This run uses the ASAP7 PDK with modified .lib files. The gates' delay, capacitance and power values were changed, so the results differ from those of the original ASAP7. The other PDK files (.lef, .gds, wire RC) are unchanged.

$ cat config.mk
export PLATFORM = asap7
export DESIGN_NAME = sd_dac_multi
export DESIGN_NICKNAME = d
export VERILOG_FILES = /design/src/rtl/sd_dac_multi_pkg.sv /design/src/rtl/sd_mod_ch.sv /design/src/rtl/sd_dac_multi.sv
export SDC_FILE = /design/constraint.sdc
export NUM_CORES = 1
export LEC_CHECK = 0
export BC_NLDM_LIB_FILES = /design/modified/asap7sc7p5t_AO_RVT_FF_nldm_211120.lib /design/modified/asap7sc7p5t_INVBUF_RVT_FF_nldm_220122.lib /design/modified/asap7sc7p5t_OA_RVT_FF_nldm_211120.lib /design/modified/asap7sc7p5t_SIMPLE_RVT_FF_nldm_211120.lib /design/modified/asap7sc7p5t_SEQ_RVT_FF_nldm_220123.lib
export BUFFER_PORTS_ARGS = -buffer_cell BUFx4_ASAP7_75t_R
export CAP_MARGIN = 10
export CORE_MARGIN = 2.5
export CORE_UTILIZATION = 59
export CORNER = BC
export CTS_BUF_LIST = BUFx2_ASAP7_75t_R
export CTS_CLUSTER_SIZE = 28
export DETAILED_ROUTE_END_ITERATION = 10
export HOLD_SLACK_MARGIN = 2.0
export PLACE_DENSITY = 0.79
export SLEW_MARGIN = 30
export SYNTH_ARGS = -nofsm -noshare
export SYNTH_HDL_FRONTEND = slang
export SYNTH_SLANG_ARGS = --single-unit
$ cat constraint.sdc
# times in ps, capacitances in fF
create_clock -name sample_clock -period 1200 [get_ports sample_clock]
set_clock_uncertainty 15 [all_clocks]
set_input_delay 120 -clock sample_clock [delete_from_list [all_inputs] [get_ports sample_clock]]
set_output_delay 120 -clock sample_clock [all_outputs]
set_load 1 [all_outputs]
$ cat src/rtl/sd_dac_multi_pkg.sv
// Shared constants and types for the multi-channel sigma-delta DAC.
// Integrator guard width and the modulator order selector.
package sd_dac_multi_pkg;

  localparam int GUARD = 4;

  typedef enum logic {
    ORDER1 = 1'b0,
    ORDER2 = 1'b1
  } order_e;

endpackage

$ cat src/rtl/sd_mod_ch.sv
// One sigma-delta modulator channel: first order (carry of a phase
// accumulator) or second order (two saturating integrators).
module sd_mod_ch
  import sd_dac_multi_pkg::*;
#(
  parameter int BITDEPTH = 16
) (
  input  logic                sample_clock,
  input  logic                rst,
  input  logic                clr,
  input  order_e              mode,
  input  logic                mute,
  input  logic [BITDEPTH-1:0] x,
  output logic                out
);

  localparam int IW = BITDEPTH + GUARD;
  localparam int SW = IW + 2;
  localparam logic signed [SW-1:0] SAT = SW'(64'sd1 <<< (BITDEPTH + 2));
  localparam logic signed [SW-1:0] FB  = SW'(64'sd1 <<< (BITDEPTH - 1));

  logic signed [BITDEPTH-1:0] xm;
  logic        [BITDEPTH-1:0] u;
  logic        [BITDEPTH:0]   acc;
  logic        [BITDEPTH:0]   acc_n;
  logic signed [IW-1:0]       i1;
  logic signed [IW-1:0]       i2;
  logic signed [IW-1:0]       i1_n;
  logic signed [IW-1:0]       i2_n;
  logic signed [SW-1:0]       xs;
  logic signed [SW-1:0]       fb;
  logic signed [SW-1:0]       s1;
  logic signed [SW-1:0]       s2;
  logic                       q2;

  function automatic logic signed [IW-1:0] sat(
    input logic signed [SW-1:0] v
  );
    if (v > SAT) return IW'(SAT);
    if (v < -SAT) return IW'(-SAT);
    return IW'(v);
  endfunction

  assign xm = mute ? '0 : $signed(x);
  // Offset-binary view of the sample drives the phase accumulator.
  assign u  = {~xm[BITDEPTH-1], xm[BITDEPTH-2:0]};
  assign acc_n = {1'b0, acc[BITDEPTH-1:0]} + {1'b0, u};

  assign xs = SW'(xm);
  assign fb = q2 ? FB : -FB;
  assign s1 = SW'(i1) + xs - fb;
  assign i1_n = sat(s1);
  // Second stage integrates the freshly updated first stage.
  assign s2 = SW'(i2) + SW'(i1_n) - fb;
  assign i2_n = sat(s2);

  assign out = (mode == ORDER2) ? q2 : acc[BITDEPTH];

  always_ff @(posedge sample_clock) begin
    if (rst || clr) begin
      acc <= '0;
      i1  <= '0;
      i2  <= '0;
      q2  <= 1'b0;
    end else if (mode == ORDER2) begin
      i1 <= i1_n;
      i2 <= i2_n;
      q2 <= ~i2_n[IW-1];
    end else begin
      acc <= acc_n;
    end
  end

endmodule

$ cat src/rtl/sd_dac_multi.sv
// Multi-channel sigma-delta DAC: frame staging, oversampling
// counter and handshake in front of per-channel modulators.
module sd_dac_multi
  import sd_dac_multi_pkg::*;
#(
  parameter int BITDEPTH = 16,
  parameter int CHANNELS = 2,
  parameter int OSR_LOG2 = 8
) (
  input  logic                         sample_clock,
  input  logic                         rst,
  input  logic                         in_valid,
  output logic                         in_ready,
  input  logic [CHANNELS*BITDEPTH-1:0] in_pcm,
  input  logic                         order2,
  input  logic                         mute,
  output logic [CHANNELS-1:0]          out,
  output logic                         frame_tick,
  output logic                         underrun
);

  logic [OSR_LOG2-1:0]          cnt;
  logic                         full;
  logic [CHANNELS*BITDEPTH-1:0] staged;
  logic [CHANNELS*BITDEPTH-1:0] active;
  order_e                       ord_q;
  order_e                       ord_d;
  logic                         clr;
  logic                         accept;

  assign frame_tick = !rst && (&cnt);
  assign underrun   = frame_tick && !full;
  assign in_ready   = !full && !rst;
  assign accept     = in_valid && in_ready;
  // Mode switch restarts every modulator from a clean state.
  assign clr        = (ord_q != ord_d);

  always_ff @(posedge sample_clock) begin
    if (rst) begin
      cnt    <= '0;
      full   <= 1'b0;
      staged <= '0;
      active <= '0;
      ord_q  <= ORDER1;
      ord_d  <= ORDER1;
    end else begin
      cnt   <= cnt + OSR_LOG2'(1);
      ord_q <= order_e'(order2);
      ord_d <= ord_q;
      if (frame_tick && full) begin
        active <= staged;
        full   <= 1'b0;
      end
      if (accept) begin
        staged <= in_pcm;
        full   <= 1'b1;
      end
    end
  end

  for (genvar g = 0; g < CHANNELS; g++) begin : g_ch
    sd_mod_ch #(
      .BITDEPTH(BITDEPTH)
    ) u_mod (
      .sample_clock(sample_clock),
      .rst         (rst),
      .clr         (clr),
      .mode        (ord_q),
      .mute        (mute),
      .x           (active[g*BITDEPTH +: BITDEPTH]),
      .out         (out[g])
    );
  end

endmodule
$ cat asap7_excerpts/config.mk
# Some lines of asap7/config.mk
# A value set with ?= is a default, which the design's own settings replace.
export DONT_USE_CELLS          = *x1p*_ASAP7* *xp*_ASAP7*
export DONT_USE_CELLS          += SDF* ICG*
export PLACE_DENSITY ?= 0.60
export MIN_ROUTING_LAYER       ?= M2
export MIN_CLK_ROUTING_LAYER   ?= M4
export MAX_ROUTING_LAYER       ?= M7
$ cat asap7_excerpts/tech.lef
# Some lines of asap7/lef/asap7_tech_1x_201209.lef
LAYER M1
  TYPE ROUTING ;
  DIRECTION VERTICAL ;
  PITCH 0.036 ;
  WIDTH 0.018 ;
END M1
LAYER M2
  TYPE ROUTING ;
  DIRECTION HORIZONTAL ;
  WIDTH 0.018 ;
  PITCH 0.045 0.036 ;
END M2
LAYER M3
  TYPE ROUTING ;
  DIRECTION VERTICAL ;
  PITCH 0.036 ;
  WIDTH 0.018 ;
END M3
LAYER M4
  TYPE ROUTING ;
  DIRECTION HORIZONTAL ;
  PITCH 0.048 ;
  WIDTH 0.024 ;
END M4
LAYER M5
  TYPE ROUTING ;
  DIRECTION VERTICAL ;
  PITCH 0.048 ;
  WIDTH 0.024 ;
END M5
LAYER M6
  TYPE ROUTING ;
  DIRECTION HORIZONTAL ;
  PITCH 0.064 ;
  WIDTH 0.032 ;
END M6
LAYER M7
  TYPE ROUTING ;
  DIRECTION VERTICAL ;
  PITCH 0.064 ;
  WIDTH 0.032 ;
  TYPE ROUTING ;
  DIRECTION VERTICAL ;
END M7
# Some lines of asap7/lef/asap7sc7p5t_28_R_1x_220121a.lef
SITE asap7sc7p5t
  CLASS CORE ;
  SIZE 0.054 BY 0.270 ;
END asap7sc7p5t
$ cat asap7_excerpts/setRC.tcl
# Some lines of asap7/setRC.tcl
# kohm/um and fF/um, for estimates until the routed wires are extracted.
set_layer_rc -layer M2 -resistance 4.62311E-02 -capacitance 1.84542E-01
set_layer_rc -layer M3 -resistance 3.63251E-02 -capacitance 1.53955E-01
set_layer_rc -layer M4 -resistance 2.03083E-02 -capacitance 1.89434E-01
set_layer_rc -layer M5 -resistance 1.93005E-02 -capacitance 1.71593E-01
set_layer_rc -layer M6 -resistance 1.18619E-02 -capacitance 1.76146E-01
set_layer_rc -layer M7 -resistance 1.25311E-02 -capacitance 1.47030E-01
set_wire_rc -signal -resistance 3.23151E-02 -capacitance 1.73323E-01
set_wire_rc -clock -resistance 5.13971E-02 -capacitance 1.44549E-01
$ cat asap7_excerpts/modified/cells.lib
/* Modified .lib (not the original ASAP7 values) */
/* An excerpt, not the whole library; the values are the modified ones that the flow read. Cells:
   for some kinds of gate, the type with the most instances after synthesis of the first run. It
   also covers part of the worst setup path after synthesis of the first run. Some of that path's
   arcs have their delay table, with only the index points near the path's slews and loads. Where
   several tables fit an arc's edges, the slowest sets its delay; tables that set no delay on this
   path are left out. Further tables are examples, with their first few index points only. Units and
   nominal conditions, the same in each file, are given once. Everything else is left out. */
/* /design/modified/asap7sc7p5t_AO_RVT_FF_nldm_211120.lib (modified) */
library (asap7sc7p5t_AO_RVT_FF_nldm_211120) {
  delay_model : table_lookup;
  capacitive_load_unit (1,ff);
  leakage_power_unit : "1pW";
  time_unit : "1ps";
  voltage_unit : "1V";
  nom_voltage : 0.77;
  lu_table_template (delay_template_7x7_x1) {
    variable_1 : input_net_transition;
    variable_2 : total_output_net_capacitance;
  }
  power_lut_template (power_template_7x7_x1) {
    variable_1 : input_transition_time;
    variable_2 : total_output_net_capacitance;
  }
  cell (AO21x1_ASAP7_75t_R) {
    area : 0.08748;
    leakage_power () {
      value : 43.468;
    }
    pin (Y) {
      direction : output;
      function : "(A1 * A2) + (B)";
      internal_power () {
        related_pin : "B";
        when : "(!A1 * !A2)";
        rise_power (power_template_7x7_x1) {
          index_1 ("5, 10");
          index_2 ("0.72, 1.44, 2.88");
          values ( \
            "0.143247, 0.149986, 0.155831", \
            "0.136369, 0.141915, 0.147964" \
          );
        }
      }
    }
    pin (A1) {
      direction : input;
      capacitance : 0.663409;
      rise_capacitance : 0.663409;
      fall_capacitance : 0.654409;
    }
    pin (A2) {
      direction : input;
      capacitance : 0.678565;
      rise_capacitance : 0.678565;
      fall_capacitance : 0.678381;
    }
    pin (B) {
      direction : input;
      capacitance : 0.678875;
      rise_capacitance : 0.670695;
      fall_capacitance : 0.678875;
    }
  }
  cell (AO31x2_ASAP7_75t_R) {
    area : 0.23328;
    pin (Y) {
      direction : output;
      function : "(A1 * A2 * A3) + (B)";
      timing () {
        related_pin : "A2";
        timing_sense : positive_unate;
        timing_type : combinational;
        cell_rise (delay_template_7x7_x1) {
          index_1 ("10, 20, 40");
          index_2 ("1.44, 2.88");
          values ( \
            "14.41, 16.6055", \
            "16.046, 18.2716", \
            "18.4403, 20.6777" \
          );
        }
      }
    }
    pin (A1) {
      direction : input;
      capacitance : 1.32317;
      rise_capacitance : 1.30566;
      fall_capacitance : 1.32317;
    }
    pin (A2) {
      direction : input;
      capacitance : 1.23871;
      rise_capacitance : 1.23871;
      fall_capacitance : 1.23695;
    }
    pin (A3) {
      direction : input;
      capacitance : 1.22793;
      rise_capacitance : 1.22793;
      fall_capacitance : 1.22625;
    }
    pin (B) {
      direction : input;
      capacitance : 1.06569;
      rise_capacitance : 1.06569;
      fall_capacitance : 1.06496;
    }
  }
}
/* /design/modified/asap7sc7p5t_INVBUF_RVT_FF_nldm_220122.lib (modified) */
library (asap7sc7p5t_INVBUF_RVT_FF_nldm_211120) {
  lu_table_template (delay_template_7x7_x1) {
    variable_1 : input_net_transition;
    variable_2 : total_output_net_capacitance;
  }
  cell (BUFx2_ASAP7_75t_R) {
    area : 0.0729;
    leakage_power () {
      value : 61.7548;
    }
    pin (Y) {
      direction : output;
      function : "A";
    }
    pin (A) {
      direction : input;
      capacitance : 0.467404;
      rise_capacitance : 0.467404;
      fall_capacitance : 0.467132;
    }
  }
  cell (BUFx4f_ASAP7_75t_R) {
    area : 0.11664;
    pin (Y) {
      direction : output;
      function : "A";
      timing () {
        related_pin : "A";
        timing_sense : positive_unate;
        timing_type : combinational;
        cell_fall (delay_template_7x7_x1) {
          index_1 ("5, 10, 20, 40");
          index_2 ("5.76, 11.52, 23.04");
          values ( \
            "12.005, 15.0246, 20.5929", \
            "13.3582, 16.3723, 21.9516", \
            "15.7715, 18.7976, 24.3442", \
            "19.5395, 22.6561, 28.3197" \
          );
        }
      }
    }
    pin (A) {
      direction : input;
      capacitance : 0.88286;
      rise_capacitance : 0.88286;
      fall_capacitance : 0.882406;
    }
  }
  cell (INVx1_ASAP7_75t_R) {
    area : 0.04374;
    leakage_power () {
      value : 21.8529;
    }
    pin (Y) {
      direction : output;
      function : "!A";
      timing () {
        related_pin : "A";
        timing_sense : negative_unate;
        timing_type : combinational;
        cell_rise (delay_template_7x7_x1) {
          index_1 ("5, 10, 20, 40");
          index_2 ("0.72, 1.44, 2.88");
          values ( \
            "4.11845, 5.68443, 8.75088", \
            "5.29046, 7.01793, 10.0706", \
            "6.94907, 9.24368, 12.8594", \
            "9.26608, 12.309, 17.1526" \
          );
        }
      }
    }
    pin (A) {
      direction : input;
      capacitance : 0.581159;
      rise_capacitance : 0.581126;
      fall_capacitance : 0.581159;
    }
  }
}
/* /design/modified/asap7sc7p5t_OA_RVT_FF_nldm_211120.lib (modified) */
library (asap7sc7p5t_OA_RVT_FF_nldm_211120) {
  lu_table_template (delay_template_7x7_x1) {
    variable_1 : input_net_transition;
    variable_2 : total_output_net_capacitance;
  }
  cell (OA21x2_ASAP7_75t_R) {
    area : 0.10206;
    leakage_power () {
      value : 89.9787;
    }
    pin (Y) {
      direction : output;
      function : "(A1 * B) + (A2 * B)";
    }
    pin (A1) {
      direction : input;
      capacitance : 0.717294;
      rise_capacitance : 0.707739;
      fall_capacitance : 0.717294;
    }
    pin (A2) {
      direction : input;
      capacitance : 0.752248;
      rise_capacitance : 0.752248;
      fall_capacitance : 0.752168;
    }
    pin (B) {
      direction : input;
      capacitance : 0.738132;
      rise_capacitance : 0.738132;
      fall_capacitance : 0.729932;
    }
  }
  cell (OAI21x1_ASAP7_75t_R) {
    area : 0.11664;
    pin (Y) {
      direction : output;
      function : "(!A1 * !A2) + (!B)";
      timing () {
        related_pin : "A1";
        timing_sense : negative_unate;
        timing_type : combinational;
        cell_fall (delay_template_7x7_x1) {
          index_1 ("20, 40");
          index_2 ("5.76, 11.52");
          values ( \
            "16.4911, 26.5815", \
            "19.4884, 30.0932" \
          );
        }
      }
    }
    pin (A1) {
      direction : input;
      capacitance : 1.43748;
      rise_capacitance : 1.43748;
      fall_capacitance : 1.42091;
    }
    pin (A2) {
      direction : input;
      capacitance : 1.25155;
      rise_capacitance : 1.25003;
      fall_capacitance : 1.25155;
    }
    pin (B) {
      direction : input;
      capacitance : 1.59951;
      rise_capacitance : 1.59879;
      fall_capacitance : 1.59951;
    }
  }
}
/* /design/modified/asap7sc7p5t_SIMPLE_RVT_FF_nldm_211120.lib (modified) */
library (asap7sc7p5t_SIMPLE_RVT_FF_nldm_250407) {
  lu_table_template (delay_template_7x7) {
    variable_1 : input_net_transition;
    variable_2 : total_output_net_capacitance;
  }
  power_lut_template (power_template_7x7) {
    variable_1 : input_transition_time;
    variable_2 : total_output_net_capacitance;
  }
  cell (AND2x2_ASAP7_75t_R) {
    area : 0.08748;
    cell_leakage_power : 45.6947;
    leakage_power () {
      value : 45.6947;
    }
    pin (Y) {
      direction : output;
      function : "(A * B)";
    }
    pin (A) {
      direction : input;
      capacitance : 0.610769;
      rise_capacitance : 0.610769;
      fall_capacitance : 0.598575;
    }
    pin (B) {
      direction : input;
      capacitance : 0.623172;
      rise_capacitance : 0.62223;
      fall_capacitance : 0.623172;
    }
  }
  cell (AND5x1_ASAP7_75t_R) {
    area : 0.11664;
    pin (Y) {
      direction : output;
      function : "(A * B * C * D * E)";
      timing () {
        related_pin : "E";
        timing_sense : positive_unate;
        timing_type : combinational;
        cell_rise (delay_template_7x7) {
          index_1 ("5, 10");
          index_2 ("5.76, 11.52");
          values ( \
            "38.932, 53.2538", \
            "39.5075, 53.8279" \
          );
        }
      }
    }
    pin (A) {
      direction : input;
      capacitance : 0.611043;
      rise_capacitance : 0.609027;
      fall_capacitance : 0.611043;
    }
    pin (B) {
      direction : input;
      capacitance : 0.562722;
      rise_capacitance : 0.562722;
      fall_capacitance : 0.551781;
    }
    pin (C) {
      direction : input;
      capacitance : 0.561196;
      rise_capacitance : 0.561196;
      fall_capacitance : 0.549279;
    }
    pin (D) {
      direction : input;
      capacitance : 0.560848;
      rise_capacitance : 0.560848;
      fall_capacitance : 0.548278;
    }
    pin (E) {
      direction : input;
      capacitance : 0.605237;
      rise_capacitance : 0.605237;
      fall_capacitance : 0.591729;
    }
  }
  cell (FAx1_ASAP7_75t_R) {
    area : 0.20412;
    pin (CON) {
      direction : output;
      function : "(!A * !B) + (!A * !CI) + (!B * !CI)";
      timing () {
        related_pin : "CI";
        timing_sense : negative_unate;
        timing_type : combinational;
        when : "(A * !B)";
        cell_fall (delay_template_7x7) {
          index_1 ("10, 20");
          index_2 ("2.88, 5.76");
          values ( \
            "21.9096, 33.9265", \
            "24.9897, 37.0468" \
          );
        }
      }
    }
    pin (SN) {
      direction : output;
      function : "(A * B * !CI) + (A * !B * CI) + (!A * B * CI) + (!A * !B * !CI)";
    }
    pin (A) {
      direction : input;
      capacitance : 1.65506;
      rise_capacitance : 1.65506;
      fall_capacitance : 1.65353;
    }
    pin (B) {
      direction : input;
      capacitance : 1.816;
      rise_capacitance : 1.81336;
      fall_capacitance : 1.816;
    }
    pin (CI) {
      direction : input;
      capacitance : 1.33754;
      rise_capacitance : 1.33572;
      fall_capacitance : 1.33754;
    }
  }
  cell (MAJx2_ASAP7_75t_R) {
    area : 0.13122;
    cell_leakage_power : 90.0204;
    leakage_power () {
      value : 90.0204;
    }
    pin (Y) {
      direction : output;
      function : "(A * B) + (A * C) + (B * C)";
    }
    pin (A) {
      direction : input;
      capacitance : 0.534672;
      rise_capacitance : 0.534672;
      fall_capacitance : 0.534424;
    }
    pin (B) {
      direction : input;
      capacitance : 1.01307;
      rise_capacitance : 1.00412;
      fall_capacitance : 1.01307;
    }
    pin (C) {
      direction : input;
      capacitance : 0.872419;
      rise_capacitance : 0.870353;
      fall_capacitance : 0.872419;
    }
  }
  cell (NAND2x1_ASAP7_75t_R) {
    area : 0.08748;
    cell_leakage_power : 67.181;
    leakage_power () {
      value : 67.181;
    }
    pin (Y) {
      direction : output;
      function : "(!A) + (!B)";
      timing () {
        related_pin : "A";
        timing_sense : negative_unate;
        timing_type : combinational;
        cell_rise (delay_template_7x7) {
          index_1 ("5, 10, 20");
          index_2 ("0.72, 1.44");
          values ( \
            "7.59984, 9.56206", \
            "9.2061, 11.18", \
            "12.0484, 14.3971" \
          );
        }
      }
    }
    pin (A) {
      direction : input;
      capacitance : 1.1653;
      rise_capacitance : 1.1653;
      fall_capacitance : 1.12893;
    }
    pin (B) {
      direction : input;
      capacitance : 1.16699;
      rise_capacitance : 1.16526;
      fall_capacitance : 1.16699;
    }
  }
  cell (NOR2x1_ASAP7_75t_R) {
    area : 0.08748;
    cell_leakage_power : 35.3221;
    leakage_power () {
      value : 35.3221;
    }
    pin (Y) {
      direction : output;
      function : "(!A * !B)";
      timing () {
        related_pin : "A";
        timing_sense : negative_unate;
        timing_type : combinational;
        cell_rise (delay_template_7x7) {
          index_1 ("5, 10, 20");
          index_2 ("0.72, 1.44, 2.88");
          values ( \
            "6.45256, 8.24906, 11.7628", \
            "7.61158, 9.46542, 12.9967", \
            "9.10477, 11.3151, 15.2389" \
          );
        }
      }
    }
    pin (A) {
      direction : input;
      capacitance : 0.980496;
      rise_capacitance : 0.947475;
      fall_capacitance : 0.980496;
    }
    pin (B) {
      direction : input;
      capacitance : 0.993771;
      rise_capacitance : 0.993771;
      fall_capacitance : 0.992007;
    }
  }
  cell (OR3x1_ASAP7_75t_R) {
    area : 0.08748;
    cell_leakage_power : 42.956;
    leakage_power () {
      value : 42.956;
    }
    pin (Y) {
      direction : output;
      function : "(A) + (B) + (C)";
      timing () {
        related_pin : "C";
        timing_sense : positive_unate;
        timing_type : combinational;
        cell_fall (delay_template_7x7) {
          index_1 ("5, 10, 20");
          index_2 ("0.72, 1.44");
          values ( \
            "21.7229, 24.5467", \
            "22.6958, 25.5185", \
            "24.5687, 27.3785" \
          );
        }
      }
    }
    pin (A) {
      direction : input;
      capacitance : 0.692917;
      rise_capacitance : 0.692917;
      fall_capacitance : 0.691615;
    }
    pin (B) {
      direction : input;
      capacitance : 0.649978;
      rise_capacitance : 0.637548;
      fall_capacitance : 0.649978;
    }
    pin (C) {
      direction : input;
      capacitance : 0.685044;
      rise_capacitance : 0.671153;
      fall_capacitance : 0.685044;
    }
  }
  cell (XNOR2x2_ASAP7_75t_R) {
    area : 0.16038;
    cell_leakage_power : 117.317;
    leakage_power () {
      value : 117.317;
    }
    pin (Y) {
      direction : output;
      function : "(A * B) + (!A * !B)";
      timing () {
        related_pin : "A";
        timing_sense : non_unate;
        timing_type : combinational;
        cell_rise (delay_template_7x7) {
          index_1 ("5, 10");
          index_2 ("1.44, 2.88, 5.76");
          values ( \
            "18.2471, 20.2424, 23.8247", \
            "19.2638, 21.2639, 24.8426" \
          );
        }
      }
      internal_power () {
        related_pin : "B";
        rise_power (power_template_7x7) {
          index_1 ("5, 10");
          index_2 ("1.44, 2.88, 5.76");
          values ( \
            "1.44782, 1.47067, 1.49006", \
            "1.43399, 1.45547, 1.47605" \
          );
        }
      }
    }
    pin (A) {
      direction : input;
      capacitance : 0.941549;
      rise_capacitance : 0.935972;
      fall_capacitance : 0.941549;
    }
    pin (B) {
      direction : input;
      capacitance : 0.882476;
      rise_capacitance : 0.882476;
      fall_capacitance : 0.798849;
    }
  }
}
/* /design/modified/asap7sc7p5t_SEQ_RVT_FF_nldm_220123.lib (modified) */
library (asap7sc7p5t_SEQ_RVT_FF_nldm_220123) {
  lu_table_template (delay_template_7x7) {
    variable_1 : input_net_transition;
    variable_2 : total_output_net_capacitance;
  }
  power_lut_template (passive_power_template_7x1) {
    variable_1 : input_transition_time;
  }
  cell (DFFHQNx1_ASAP7_75t_R) {
    area : 0.2916;
    leakage_power () {
      value : 120.558;
    }
    pin (QN) {
      direction : output;
      function : "IQN";
      timing () {
        related_pin : "CLK";
        timing_sense : non_unate;
        timing_type : rising_edge;
        cell_rise (delay_template_7x7) {
          index_1 ("5, 10");
          index_2 ("0.72, 1.44, 2.88");
          values ( \
            "28.3541, 31.1524, 35.7276", \
            "29.6754, 32.4402, 37.0206" \
          );
        }
      }
    }
    pin (CLK) {
      direction : input;
      capacitance : 0.615972;
      rise_capacitance : 0.61059;
      fall_capacitance : 0.615972;
      internal_power () {
        when : "(!D * !QN)";
        fall_power (passive_power_template_7x1) {
          index_1 ("5, 10, 20");
          values ( \
            "0.810231, 0.803691, 0.79787" \
          );
        }
      }
    }
    pin (D) {
      direction : input;
      capacitance : 0.733193;
      rise_capacitance : 0.733193;
      fall_capacitance : 0.730722;
    }
    ff (IQN,IQNN) {
      clocked_on : "CLK";
      next_state : "!D";
    }
  }
}
Results with the modified .lib:
# Cells and area after synthesis of the first run, for the excerpt's cell types
[synth_cells_by_type] lib_cell="INVx1" n=225 total_area_um2=9.842
[synth_cells_by_type] lib_cell="DFFHQNx1" n=191 total_area_um2=55.696
[synth_cells_by_type] lib_cell="AO21x1" n=185 total_area_um2=16.184
[synth_cells_by_type] lib_cell="BUFx2" n=161 total_area_um2=11.737
[synth_cells_by_type] lib_cell="XNOR2x2" n=159 total_area_um2=25.500
[synth_cells_by_type] lib_cell="OR3x1" n=131 total_area_um2=11.460
[synth_cells_by_type] lib_cell="OA21x2" n=123 total_area_um2=12.553
[synth_cells_by_type] lib_cell="NOR2x1" n=116 total_area_um2=10.148
[synth_cells_by_type] lib_cell="NAND2x1" n=113 total_area_um2=9.885
[synth_cells_by_type] lib_cell="AND2x2" n=112 total_area_um2=9.798
[synth_cells_by_type] lib_cell="MAJx2" n=63 total_area_um2=8.267
[synth_cells_by_type] lib_cell="OAI21x1" n=40 total_area_um2=4.666
[synth_cells_by_type] lib_cell="AND5x1" n=27 total_area_um2=3.149
[synth_cells_by_type] lib_cell="FAx1" n=22 total_area_um2=4.491
[synth_cells_by_type] lib_cell="AO31x2" n=13 total_area_um2=3.033
[synth_cells_by_type] lib_cell="BUFx4f" n=6 total_area_um2=0.700
[synth_cells_by_type] lib_cell="types not in the excerpt (36)" n=719 total_area_um2=87.640
[synth_cells_by_type] lib_cell="total" n=2406 total_area_um2=284.747

# Slew, load and delay along the worst setup path after synthesis of the first run
# Ideal clock, no wire load.
[synth_launch] path_kind="input-to-reg" port_arrival_ps=120.0
[synth_arcs] lib_cell="BUFx6f" pins="A to Y" edges="fall to fall" in_slew_ps=0.0 fanout=8 load_cap_fF=7.43 arc_delay_ps=9.9 t_out_ps=129.9
[synth_arcs] lib_cell="BUFx6f" pins="A to Y" edges="fall to fall" in_slew_ps=7.7 fanout=10 load_cap_fF=9.19 arc_delay_ps=12.7 t_out_ps=142.6
[synth_arcs] lib_cell="BUFx4f" pins="A to Y" edges="fall to fall" in_slew_ps=9.0 fanout=10 load_cap_fF=7.27 arc_delay_ps=13.9 t_out_ps=156.5
[synth_arcs] lib_cell="BUFx4f" pins="A to Y" edges="fall to fall" in_slew_ps=9.9 fanout=10 load_cap_fF=8.50 arc_delay_ps=14.8 t_out_ps=171.2
[synth_arcs] lib_cell="BUFx4f" pins="A to Y" edges="fall to fall" in_slew_ps=11.1 fanout=10 load_cap_fF=8.14 arc_delay_ps=14.9 t_out_ps=186.1
[synth_arcs] lib_cell="BUFx3" pins="A to Y" edges="fall to fall" in_slew_ps=10.8 fanout=10 load_cap_fF=7.51 arc_delay_ps=15.8 t_out_ps=201.9
[synth_arcs] lib_cell="BUFx2" pins="A to Y" edges="fall to fall" in_slew_ps=12.5 fanout=10 load_cap_fF=8.26 arc_delay_ps=19.8 t_out_ps=221.8
[synth_arcs] lib_cell="BUFx2" pins="A to Y" edges="fall to fall" in_slew_ps=18.7 fanout=10 load_cap_fF=7.64 arc_delay_ps=20.8 t_out_ps=242.6
[synth_arcs] lib_cell="BUFx2" pins="A to Y" edges="fall to fall" in_slew_ps=17.5 fanout=10 load_cap_fF=6.81 arc_delay_ps=19.7 t_out_ps=262.3
[synth_arcs] lib_cell="BUFx2" pins="A to Y" edges="fall to fall" in_slew_ps=15.9 fanout=10 load_cap_fF=8.07 arc_delay_ps=20.5 t_out_ps=282.8
[synth_arcs] lib_cell="OR3x1" pins="C to Y" edges="fall to fall" in_slew_ps=18.3 fanout=1 load_cap_fF=0.58 arc_delay_ps=23.7 t_out_ps=306.6
[synth_arcs] lib_cell="INVx1" pins="A to Y" edges="fall to rise" in_slew_ps=8.9 fanout=1 load_cap_fF=1.81 arc_delay_ps=7.5 t_out_ps=314.1
[synth_arcs] lib_cell="[... 34 more ...]"
[synth_arcs] lib_cell="INVx1" pins="A to Y" edges="fall to rise" in_slew_ps=11.4 fanout=3 load_cap_fF=2.68 arc_delay_ps=10.0 t_out_ps=997.1
[synth_arcs] lib_cell="FAx1" pins="CI to CON" edges="rise to fall" in_slew_ps=14.8 fanout=6 load_cap_fF=3.92 arc_delay_ps=27.7 t_out_ps=1024.8
[synth_arcs] lib_cell="FAx1" pins="CON to SN" edges="fall to rise" in_slew_ps=47.9 fanout=2 load_cap_fF=1.60 arc_delay_ps=23.7 t_out_ps=1048.5
[synth_arcs] lib_cell="AND5x1" pins="A to Y" edges="rise to rise" in_slew_ps=42.5 fanout=1 load_cap_fF=0.56 arc_delay_ps=29.3 t_out_ps=1077.7
[synth_arcs] lib_cell="AND5x1" pins="C to Y" edges="rise to rise" in_slew_ps=10.9 fanout=1 load_cap_fF=0.66 arc_delay_ps=26.0 t_out_ps=1103.8
[synth_arcs] lib_cell="AND4x1" pins="B to Y" edges="rise to rise" in_slew_ps=10.8 fanout=1 load_cap_fF=0.61 arc_delay_ps=18.9 t_out_ps=1122.6
[synth_arcs] lib_cell="AND5x1" pins="E to Y" edges="rise to rise" in_slew_ps=8.7 fanout=1 load_cap_fF=1.24 arc_delay_ps=28.1 t_out_ps=1150.7
[synth_arcs] lib_cell="AO31x2" pins="A2 to Y" edges="rise to rise" in_slew_ps=13.7 fanout=1 load_cap_fF=0.68 arc_delay_ps=13.9 t_out_ps=1164.6
[synth_arcs] lib_cell="AND4x1" pins="D to Y" edges="rise to rise" in_slew_ps=6.5 fanout=4 load_cap_fF=3.36 arc_delay_ps=27.8 t_out_ps=1192.4
[synth_arcs] lib_cell="OAI21x1" pins="A1 to Y" edges="rise to fall" in_slew_ps=23.4 fanout=8 load_cap_fF=11.44 arc_delay_ps=27.0 t_out_ps=1219.4
[synth_arcs] lib_cell="OAI22x1" pins="B2 to Y" edges="fall to rise" in_slew_ps=47.9 fanout=1 load_cap_fF=0.62 arc_delay_ps=15.7 t_out_ps=1235.1
[synth_arcs] lib_cell="AND2x2" pins="B to Y" edges="rise to rise" in_slew_ps=19.4 fanout=1 load_cap_fF=0.73 arc_delay_ps=15.6 t_out_ps=1250.7
[synth_capture] arrival_time_ps=1250.7 required_time_ps=1172.4 path_slack_ps=-78.3

Results with the modified .lib:
==> impl_metrics.json, run 1 <==
{
  "status": "complete, no violations",
  "ir_worst_vdd_mv": 0.9220,
  "m4_length_um": 643,
  "drt-pass1-iter-count": 4,
  "drc": 0,
  "ys_warn_count": 1,
  "area_growth_pct": -0.3582,
  "utilization_pct": 59.91,
  "cts_buffers": 17,
  "initial_core_util_pct": 60.13,
  "grt_overflow": 0,
  "layout_setup_ws_ps": 71.13,
  "synth_common_cells": "INVx1 (225), DFFHQNx1 (191), AO21x1 (185), BUFx2 (161), XNOR2x2 (159)",
  "layout-drive-gt1-share_pct": 36.80,
  "crit_arrival_ps": 1158,
  "clk_path_buf_depth": 2,
  "min_period_over_period_pct": 94.07,
  "grt_pass1_wl_um": 9070,
  "die_h_um": 26.97,
  "vias": 21210,
  "grt_max_degree": 79,
  "cts_hold_buffers": 0,
  "maxCapViolations": 0,
  "core_area_um2": 473.6,
  "port_buffers": 41,
  "wirelength_um": 5662,
  "slowest_delay_ps": 64,
  "r2r_slack_ps": 148,
  "cellPowerDensity_mw_per_mm2": 1916,
  "critPathLaunchType": "input pin",
  "relSlewSlack_pct": 49.93,
  "min_path_type": "reg2reg",
  "nets": 2353,
  "slew_viol_final": 0,
  "ios": 42,
  "clk_pin_slew_worst_paths_ps": 35,
  "grtUsageTotal_pct": 9.072,
  "syn_area_per_cell_um2": 0.1183,
  "syn_inst": 2406,
  "postCtsSetupBuffers": 0,
  "crit_type": "in2reg",
  "crit_top_cell": "AND2x2",
  "synthesis.area_um2": 284.7,
  "worst_pin_slew_ps": 160.2,
  "crit_family": "simple AND/OR/NAND/NOR gates",
  "fin_area_um2": 283.7,
  "synth_top_area_share_pct": 19.56,
  "cts_tree": "done",
  "drtAntennaViolNets": 0,
  "cts_resized": 0,
  "synth_seq_cells": 191,
  "required_ps": 1229,
  "clock.fmax_mhz": 885.8,
  "finalHoldViolations": 0,
  "setup_viol": 0,
  "dr.first_iter.drc_count": 635,
  "post_dp_cell_area_um2": 280.2,
  "clock-sinks": 191,
  "wire_per_inst_um": 2.295,
  "leakagePower_nw": 136.4,
  "synth_ff_type": "DFFHQNx1",
  "synth-seq-area-share_pct": 19.56,
  "fillers": 2425,
  "globalplace.congestion": 0.5979,
  "wl_m2_um": 2244,
  "viasPerCell": 8.597,
  "yosys.area.top_type": "DFFHQNx1",
  "dp_slack_ps": 37.60,
  "synth_fp_nets": 2465,
  "synthTopCellsByArea": "DFFHQNx1 (20%), XNOR2x2 (9.0%), AO21x1 (5.7%)",
  "synth-async-reset-ratio_pct": 0,
  "rsz0062_at_grt": "no",
  "cts_root_buffer": "BUFx2",
  "m3WireLength_um": 2708,
  "crit_path_end_kind": "register",
  "worstSkewPairLatency_ps": 55,
  "rows": 80,
  "path_buf_inv": 4,
  "grt_pass1_vias": 18730,
  "cts_max_level": 4,
  "setup_tns_ps": 0,
  "crit_path_top_delay_cell": "FAx1",
  "antenna_cells": 0,
  "die-area_um2": 727.3,
  "crit_path_max_fanout": 41,
  "dp_hpwl_um": 4292,
  "layout_min_cycle_time_ps": 1129,
  "ys_types": 52,
  "die-width_um": 26.97,
  "synth_most_common_cell": "INVx1"
}
[final cells by class]
class / instances / area [um^2] / area share (%)
tap: 160 / 4.666 / 1.644
multi-input combinational: 1797 / 203.9 / 71.87
clock inverter: 15 / 2.274 / 0.8016
timing repair buffer: 59 / 5.817 / 2.050
clock buffer: 17 / 1.239 / 0.4368
inverter: 228 / 10.09 / 3.556
sequential: 191 / 55.72 / 19.64
[metal layers]
metal | up-vias | track usage, % | share of wire, %
M1 | 8230 | - | -
M2 | 11624 | 22.71 | 40
M3 | 1284 | 17.79 | 48
M4 | 72 | 2.060 | 11
M5 | 0 | 1.305 | 1.1
M6 | 0 | 0 | 0
M7 | - | 0 | 0
[sequential cells by signal, indices dropped and copies added (netlist names)]
| signal | flops |
|---|---|
| active | 32 |
| cnt | 8 |
| full | 1 |
| g_ch.u_mod.acc | 34 |
| g_ch.u_mod.i1 | 40 |
| g_ch.u_mod.i2 | 40 |
| g_ch.u_mod.q2 | 2 |
| ord_d | 1 |
| ord_q | 1 |
| staged | 32 |
[power by group]
part	internal (W)	switching, W	total [W]
clock network	0.0000251	0.000108	0.000133
logic	0.0000464	0.0000821	0.000129
registers	0.000274	0.00000751	0.000282
[cells in the final DEF (no fill, tap or decap), types with 108 or more instances in the layout]
| master | count |
|---|---|
| OA21x2 | 123 |
| XNOR2x2 | 159 |
| OR2x2 | 108 |
| OR3x1 | 130 |
| NOR2x1 | 115 |
| AO21x1 | 185 |
| AND2x2 | 112 |
| DFFHQNx1 | 190 |
| NAND2x1 | 113 |
| INVx1 | 226 |
[logic make-up after synthesis]
family	share of synthesized area [%]
flip-flops	19.56
AO/OA/AOI/OAI	28.27
adder cells (fa/ha/maj)	4.480
buffers and inverters	8.858
AND/OR/NAND/NOR	28.18
XOR/XNOR	10.65
[per-stage QoR]
stage          hold WS [ps]  cells  total power, W
2_1_floorplan         18.65   2406       0.0004096
3_3_place_gp          20.31   2435       0.0004183
4_1_cts               21.78   2467       0.0005451
5_1_grt               23.47   2467       0.0005590
6_report              21.78   2467       0.0005435
3_5_place_dp          20.44   2435       0.0004200
[path summary, 6_finish.rpt]
path	from	to	cells after the start
max reg2reg	active[24]	g_ch[1].u_mod.i2[11]	40
min reg2reg	g_ch[0].u_mod.i2[18]	g_ch[0].u_mod.i2[18]	1
max	mute	g_ch[1].u_mod.i2[11]	41
min	g_ch[0].u_mod.i2[18]	g_ch[0].u_mod.i2[18]	1
(Power assumes the default switching activity.)
==> run 2: changes to the inputs <==
--- a/config.mk
+++ b/config.mk
@@ -8,14 +8,14 @@
 export BC_NLDM_LIB_FILES = /design/modified/asap7sc7p5t_AO_RVT_FF_nldm_211120.lib /design/modified/asap7sc7p5t_INVBUF_RVT_FF_nldm_220122.lib /design/modified/asap7sc7p5t_OA_RVT_FF_nldm_211120.lib /design/modified/asap7sc7p5t_SIMPLE_RVT_FF_nldm_211120.lib /design/modified/asap7sc7p5t_SEQ_RVT_FF_nldm_220123.lib
 export BUFFER_PORTS_ARGS = -buffer_cell BUFx4_ASAP7_75t_R
 export CAP_MARGIN = 10
-export CORE_MARGIN = 2.5
-export CORE_UTILIZATION = 59
+export CORE_MARGIN = 1.2
+export CORE_UTILIZATION = 50
 export CORNER = BC
 export CTS_BUF_LIST = BUFx2_ASAP7_75t_R
 export CTS_CLUSTER_SIZE = 28
 export DETAILED_ROUTE_END_ITERATION = 10
 export HOLD_SLACK_MARGIN = 2.0
-export PLACE_DENSITY = 0.79
+export PLACE_DENSITY = 0.69
 export SLEW_MARGIN = 30
 export SYNTH_ARGS = -nofsm -noshare
 export SYNTH_HDL_FRONTEND = slang
==> constraint.sdc (replaced) <==
# times in ps, capacitances in fF
create_clock -name sample_clock -period 940 [get_ports sample_clock]
set_clock_uncertainty 15 [all_clocks]
set_input_delay 94 -clock sample_clock [delete_from_list [all_inputs] [get_ports sample_clock]]
set_output_delay 94 -clock sample_clock [all_outputs]
set_load 1 [all_outputs]
Results with the modified .lib:
==> run 2 against run 1 <==
Against the previous run: final cell count rose by 11%; sequential share of layout area fell by 1.5 points; via count rose by 4.5%; combinational power grew 39%; sequential cell count stayed put; non-clock buffer count is 249 higher; die area decreased by 5.2%; count of clock-buffer cells in the layout stayed put; routed wire length grew 8.0%; worst hold slack improved by 1.0 ps; power up 32%; largest cell class unchanged; core utilization down 4.9 points.
==> impl_metrics.json, run 2 (synthesized netlist as in run 1, its figures left out) <==
{
  "status": "complete, no violations",
  "crit_type": "reg2reg",
  "cts_resized": 0,
  "viasPerCell": 8.122,
  "hp-start": "g_ch[0].u_mod.i2[18]",
  "rr_worst_depth": 43,
  "initial_core_util_pct": 50.90,
  "die_h_um": 26.26,
  "clock.fmax_mhz": 1099,
  "rows": 87,
  "postCtsSetupBuffers": 0,
  "core_area_um2": 559.4,
  "antenna_cells": 0,
  "clock-sinks": 191,
  "finalHoldViolations": 0,
  "cellPowerDensity_mw_per_mm2": 2330,
  "fin_area_um2": 307.9,
  "slowest_delay_ps": 51,
  "whs_ps": 22.81,
  "drtAntennaViolNets": 0,
  "grt_max_degree": 57,
  "relSlewSlack_pct": 48.12,
  "grtUsageTotal_pct": 10.48,
  "biggestRegsByFlops": "g_ch.u_mod.i1 (40), g_ch.u_mod.i2 (40), g_ch.u_mod.acc (34)",
  "min_path_type": "reg2reg",
  "grt_overflow": 0,
  "cts_hold_buffers": 0,
  "port_buffers": 41,
  "min_path_cells": 1,
  "rsz0062_at_grt": "no",
  "cts_max_level": 4,
  "cts_tree": "done",
  "dr.first_iter.drc_count": 491,
  "layout_min_cycle_time_ps": 909.8,
  "r2r_end": "g_ch[1].u_mod.i2[13]",
  "layout_common_cells": "BUFx3 (259), INVx1 (224), DFFHQNx1 (190)",
  "leakagePower_nw": 161.1,
  "wirelength_um": 6115,
  "cts_buffers": 17,
  "holdPathEnd": "g_ch[0].u_mod.i2[18]",
  "min_period_over_period_pct": 96.79,
  "fillers": 2842,
  "crit_arrival_ps": 943,
  "nets": 2602,
  "wire_per_inst_um": 2.240,
  "die-width_um": 26.26,
  "drt-pass1-iter-count": 4,
  "dp_hpwl_um": 4740,
  "cts_root_buffer": "BUFx2",
  "r2r_slack_ps": 30,
  "clk_path_buf_depth": 2,
  "worst_pin_slew_ps": 166.0,
  "required_ps": 973,
  "post_dp_cell_area_um2": 303.4,
  "final_common_cell": "BUFx3",
  "worstSkewPairLatency_ps": 58,
  "drc": 0,
  "setup_viol": 0,
  "maxCapViolations": 0,
  "ios": 42,
  "globalplace.congestion": 0.5845,
  "crit_path_max_fanout": 7,
  "grt_pass1_wl_um": 9778,
  "ir_worst_vdd_mv": 0.8722,
  "layout-drive-gt1-share_pct": 43.15,
  "r2r-start": "active[30]",
  "die-area_um2": 689.8,
  "vias": 22174,
  "critPathLaunchType": "register",
  "grt_pass1_vias": 20104,
  "area_growth_pct": 8.136,
  "crit_path_top_delay_cell": "DFFHQNx1",
  "crit_path_end_kind": "register",
  "slew_viol_final": 0,
  "clk_pin_slew_worst_paths_ps": 37
}
## run 2: stage by stage
stage / setup WS [ps] / total power (W) / std cells / util [%] / TNS, ps
global placement: -3.010 / 0.0005493 / 2696 / 54.12 / -22.08
detailed placement: -15.70 / 0.0005512 / 2698 / 54.24 / -438.5
CTS: 35.55 / 0.0007193 / 2730 / 55.04 / 0
global route: 8.657 / 0.0007372 / 2730 / 55.04 / 0
floorplan: -186.8 / 0.0005274 / 2406 / - / -5638
finish: 30.21 / 0.0007174 / 2730 / 55.04 / 0
## run 2: worst max-delay path by stage
stage,end,slack [ps],from,cells after the start
after floorplan,g_ch[1].u_mod.i2[11],-187,mute,58
after global placement,g_ch[1].u_mod.i2[17],-3,mute,43
after detailed placement,g_ch[1].u_mod.i2[17],-16,mute,43
after CTS,g_ch[1].u_mod.i2[17],36,active[30],42
after global routing,g_ch[1].u_mod.i2[13],9,active[30],43
final,g_ch[1].u_mod.i2[13],30,active[30],43
## run 2: area by class of cell
type                            instances  area [um^2]  share of cell area, %
Clock buffer                           17        1.239                 0.4025
Clock inverter                         15        3.266                  1.061
Sequential cell                       191        55.72                  18.10
Multi-Input combinational cell       1797        204.1                  66.30
Inverter                              228        10.12                  3.286
Tap cell                              174        5.074                  1.648
Timing Repair Buffer                  308        28.36                  9.210
## run 2: worst max-delay path: cells and delay by family, from the launching register on
| family | cells | cell delay, ps |
|---|---|---|
| AOI/OAI and AO/OA | 14 | 212 |
| buffers and inverters | 4 | 54 |
| xor gates and xnor gates | 2 | 48 |
| adders and majority gates | 5 | 135 |
| and+or+nand+nor | 18 | 376 |
| DFF | 1 | 51 |
## run 2: report_power, final
group | total, W | leakage, nW | internal (W) | switching, W
clock | 0.000178 | 1.64 | 0.0000346 | 0.000143
sequential | 0.000360 | 25.2 | 0.000350 | 0.00000959
combinational | 0.000179 | 134 | 0.0000698 | 0.000110
## run 2: per-layer routing
metal	routed length, um	part of all wire, %	global-route usage [%]	vias to the layer above
M7	0	0	0	-
M6	0	0	0	0
M5	68	1.1	1.674	0
M4	585	9.6	2.368	65
M3	2958	48	20.95	1186
M2	2503	41	25.71	12195
M1	-	-	-	8728
==> run 3: changes to the inputs <==
--- a/config.mk
+++ b/config.mk
@@ -5,8 +5,10 @@
 export SDC_FILE = /design/constraint.sdc
 export NUM_CORES = 1
 export LEC_CHECK = 0
+export ABC_AREA = 1
+export ABC_CLOCK_PERIOD_IN_PS = 940
 export BC_NLDM_LIB_FILES = /design/modified/asap7sc7p5t_AO_RVT_FF_nldm_211120.lib /design/modified/asap7sc7p5t_INVBUF_RVT_FF_nldm_220122.lib /design/modified/asap7sc7p5t_OA_RVT_FF_nldm_211120.lib /design/modified/asap7sc7p5t_SIMPLE_RVT_FF_nldm_211120.lib /design/modified/asap7sc7p5t_SEQ_RVT_FF_nldm_220123.lib
-export BUFFER_PORTS_ARGS = -buffer_cell BUFx4_ASAP7_75t_R
+export BUFFER_PORTS_ARGS = -buffer_cell BUFx2_ASAP7_75t_R
 export CAP_MARGIN = 10
 export CORE_MARGIN = 1.2
 export CORE_UTILIZATION = 50
Results with the modified .lib:
==> run 3 against run 2 <==
Against the previous run: global-route usage decreased by 1.5 points; first-iteration DRC count down 44%; sequential share of layout area increased by 3.6 points; register-to-register slack gained 120 ps; die area down 12%; routed wire length fell by 28%; count of clock-buffer cells in the layout stayed put; critical endpoint is now g_ch[1].u_mod.i2[12]; design area is 17% lower; sequential cell count unchanged; highest routed layer unchanged; power rose by 14%.
==> impl_metrics.json, run 3 <==
{
  "ir_worst_vdd_mv": 1.167,
  "synthesis.area_um2": 248.5,
  "synth_top_area_share_pct": 22.42,
  "synth-seq-area-share_pct": 22.42,
  "dr.first_iter.drc_count": 273,
  "whs_ps": 22.60,
  "r2r_slack_ps": 146,
  "fin_cells": 2270,
  "synth_comb_area_leader": "simple AND/OR/NAND/NOR gates",
  "die_h_um": 24.69,
  "leakagePower_nw": 127.2,
  "clk_path_buf_depth": 2,
  "postCtsSetupBuffers": 0,
  "gr-max-usage-layer": "M2",
  "vias": 16145,
  "seq_area_um2": 55.72,
  "worstSkewPairLatency_ps": 58,
  "worst_pin_slew_ps": 209.8,
  "synth_common_cells": "INVx1 (310), NOR2x1 (276), NAND2x1 (207), AOI21x1 (200), DFFHQNx1 (191)",
  "grt_pass1_vias": 15345,
  "syn_inst": 2102,
  "layout_min_cycle_time_ps": 842.3,
  "crit_type": "in2reg",
  "ios": 42,
  "startpoint": "mute",
  "drtAntennaViolNets": 0,
  "nets": 2152,
  "layout_common_cells": "INVx1 (308), NOR2x1 (276), NAND2x1 (207)",
  "maxCapViolations": 0,
  "ys_types": 37,
  "m4_usage_pct": 1.895,
  "p_int_w": 0.0004941,
  "cts_hold_buffers": 0,
  "m3WireLength_um": 2158,
  "rsz0062_at_grt": "no",
  "die-area_um2": 609.7,
  "grt_pass1_wl_um": 7270,
  "rr_worst_depth": 41,
  "synth_seq_cells": 191,
  "relSlewSlack_pct": 34.44,
  "cts_buffers": 17,
  "synth-async-reset-ratio_pct": 0,
  "slew_viol_final": 0,
  "synth_simple_gate_area_share_pct": 27.93,
  "synth_fp_nets": 2161,
  "min_period_over_period_pct": 89.61,
  "globalplace.congestion": 0.5549,
  "wirelength_um": 4399,
  "finalHoldViolations": 0,
  "crit_top_cell": "OAI21x1",
  "cts_root_buffer": "BUFx2",
  "die-width_um": 24.69,
  "place_inst": 2234,
  "r2r_end": "g_ch[1].u_mod.i2[12]",
  "dp_hpwl_um": 3388,
  "cts_max_level": 4,
  "synthTopCellsByArea": "DFFHQNx1 (22%), XOR2x2 (9.9%), NOR2x1 (9.7%)",
  "multiInputGateArea_um2": 171.3,
  "status": "complete, no violations",
  "biggestRegsByFlops": "g_ch.u_mod.i1 (40), g_ch.u_mod.i2 (40), g_ch.u_mod.acc (34)",
  "grt_util_m2_pct": 22.13,
  "crit_path_end_kind": "register",
  "m4_length_um": 267,
  "core_area_um2": 492.6,
  "viasPerCell": 7.112,
  "rows": 82,
  "clk_pin_slew_worst_paths_ps": 40,
  "cts_tree": "done",
  "min_path_type": "reg2reg",
  "crit_path_top_delay_cell": "FAx1",
  "grt_use_m3_pct": 17.82,
  "area_growth_pct": 3.427,
  "ys_warn_count": 1,
  "antenna_cells": 0,
  "clock.fmax_mhz": 1187,
  "port_buffers": 41,
  "drc": 0,
  "grt_max_degree": 66,
  "required_ps": 971,
  "crit_path_max_fanout": 22,
  "switchingPower_w": 0.0003232,
  "synth-xor-area-share_pct": 12.68,
  "synth_compound_area_share_pct": 26.21,
  "setup_tns_ps": 0,
  "utilization_pct": 52.17,
  "power_frac_clock_pct": 24.2,
  "slowest_delay_ps": 52,
  "synthAdderAreaFrac_pct": 2.124,
  "clock-sinks": 191,
  "synth_most_common_cell": "INVx1",
  "syn_area_per_cell_um2": 0.1182,
  "cellPowerDensity_mw_per_mm2": 3181,
  "drt-pass1-iter-count": 2,
  "synth_ff_type": "DFFHQNx1",
  "layout-drive-gt1-share_pct": 27.78,
  "r2r-start": "active[31]",
  "initial_core_util_pct": 50.44,
  "cts_resized": 0,
  "yosys.area.top_type": "DFFHQNx1",
  "seq_power_share_pct": 45.1,
  "p_comb_share_pct": 30.7,
  "final_common_cell": "INVx1",
  "grt_overflow": 0,
  "crit_arrival_ps": 873,
  "setup_viol": 0,
  "wire_per_inst_um": 1.938,
  "critPathLaunchType": "input pin",
  "wl_m2_um": 1920,
  "crit_end": "g_ch[1].u_mod.i2[12]",
  "fillers": 2543,
  "swShare_pct": 39.54,
  "grtUsageTotal_pct": 8.945
}
[run 3: logic make-up (layout without fill, tap and decap cells)]
| kind of cell | after synthesis | after routing |
|---|---|---|
| AOI/OAI and AO/OA | 584 | 584 |
| DFF | 191 | 191 |
| xor gates and xnor gates | 196 | 196 |
| adders and majority gates | 28 | 28 |
| and+or+nand+nor | 699 | 699 |
| buffers and inverters | 404 | 408 |
[run 3: per-stage QoR]
step	total power (W)	setup slack, ps	cell area, um^2
global route	0.0008431	72.11	257.0
floorplan	0.0006081	134.2	248.5
detailed placement	0.0006309	41.10	250.2
CTS	0.0008201	106.0	255.7
finish	0.0008174	97.69	257.0
global placement	0.0006253	56.23	249.9
[run 3: layer usage]
layer,part of all wire [%],up-vias
M2,44,8953
M5,1.2,0
M1,-,6617
M7,0,-
M3,49,531
M6,0,0
M4,6.1,44
[run 3: final cells by class]
class / count / area share [%]
multi-input combinational: 1507 / 66.67
sequential: 191 / 21.68
inverter: 321 / 5.554
timing repair buffer: 55 / 2.093
tap: 164 / 1.861
clock inverter: 15 / 1.657
clock buffer: 17 / 0.4822
[run 3: worst min path at each step]
stage               depth (start not counted)  startpoint      to
floorplan                                   1      cnt[4]  cnt[4]
global placement                            1      cnt[4]  cnt[4]
detailed placement                          1      cnt[4]  cnt[4]
CTS                                         2      order2   ord_q
global route                                2      order2   ord_q
finish                                      1      cnt[4]  cnt[4]
[run 3: worst max-delay path, delay by kind of cell]
| kind | cells | cell delay, ps |
|---|---|---|
| buf+inv | 5 | 81 |
| xor+xnor | 3 | 78 |
| simple gates | 15 | 254 |
| fa+ha+maj | 4 | 149 |
| compound gates | 15 | 193 |
[run 3: power groups by stage]
stage	Clock, W	Sequential [W]	Combinational [W]
2_1_floorplan	0	0.000378	0.000230
3_3_place_gp	0	0.000381	0.000244
3_5_place_dp	0	0.000382	0.000249
4_1_cts	0.000201	0.000369	0.000250
5_1_grt	0.000211	0.000370	0.000262
6_report	0.000198	0.000369	0.000251
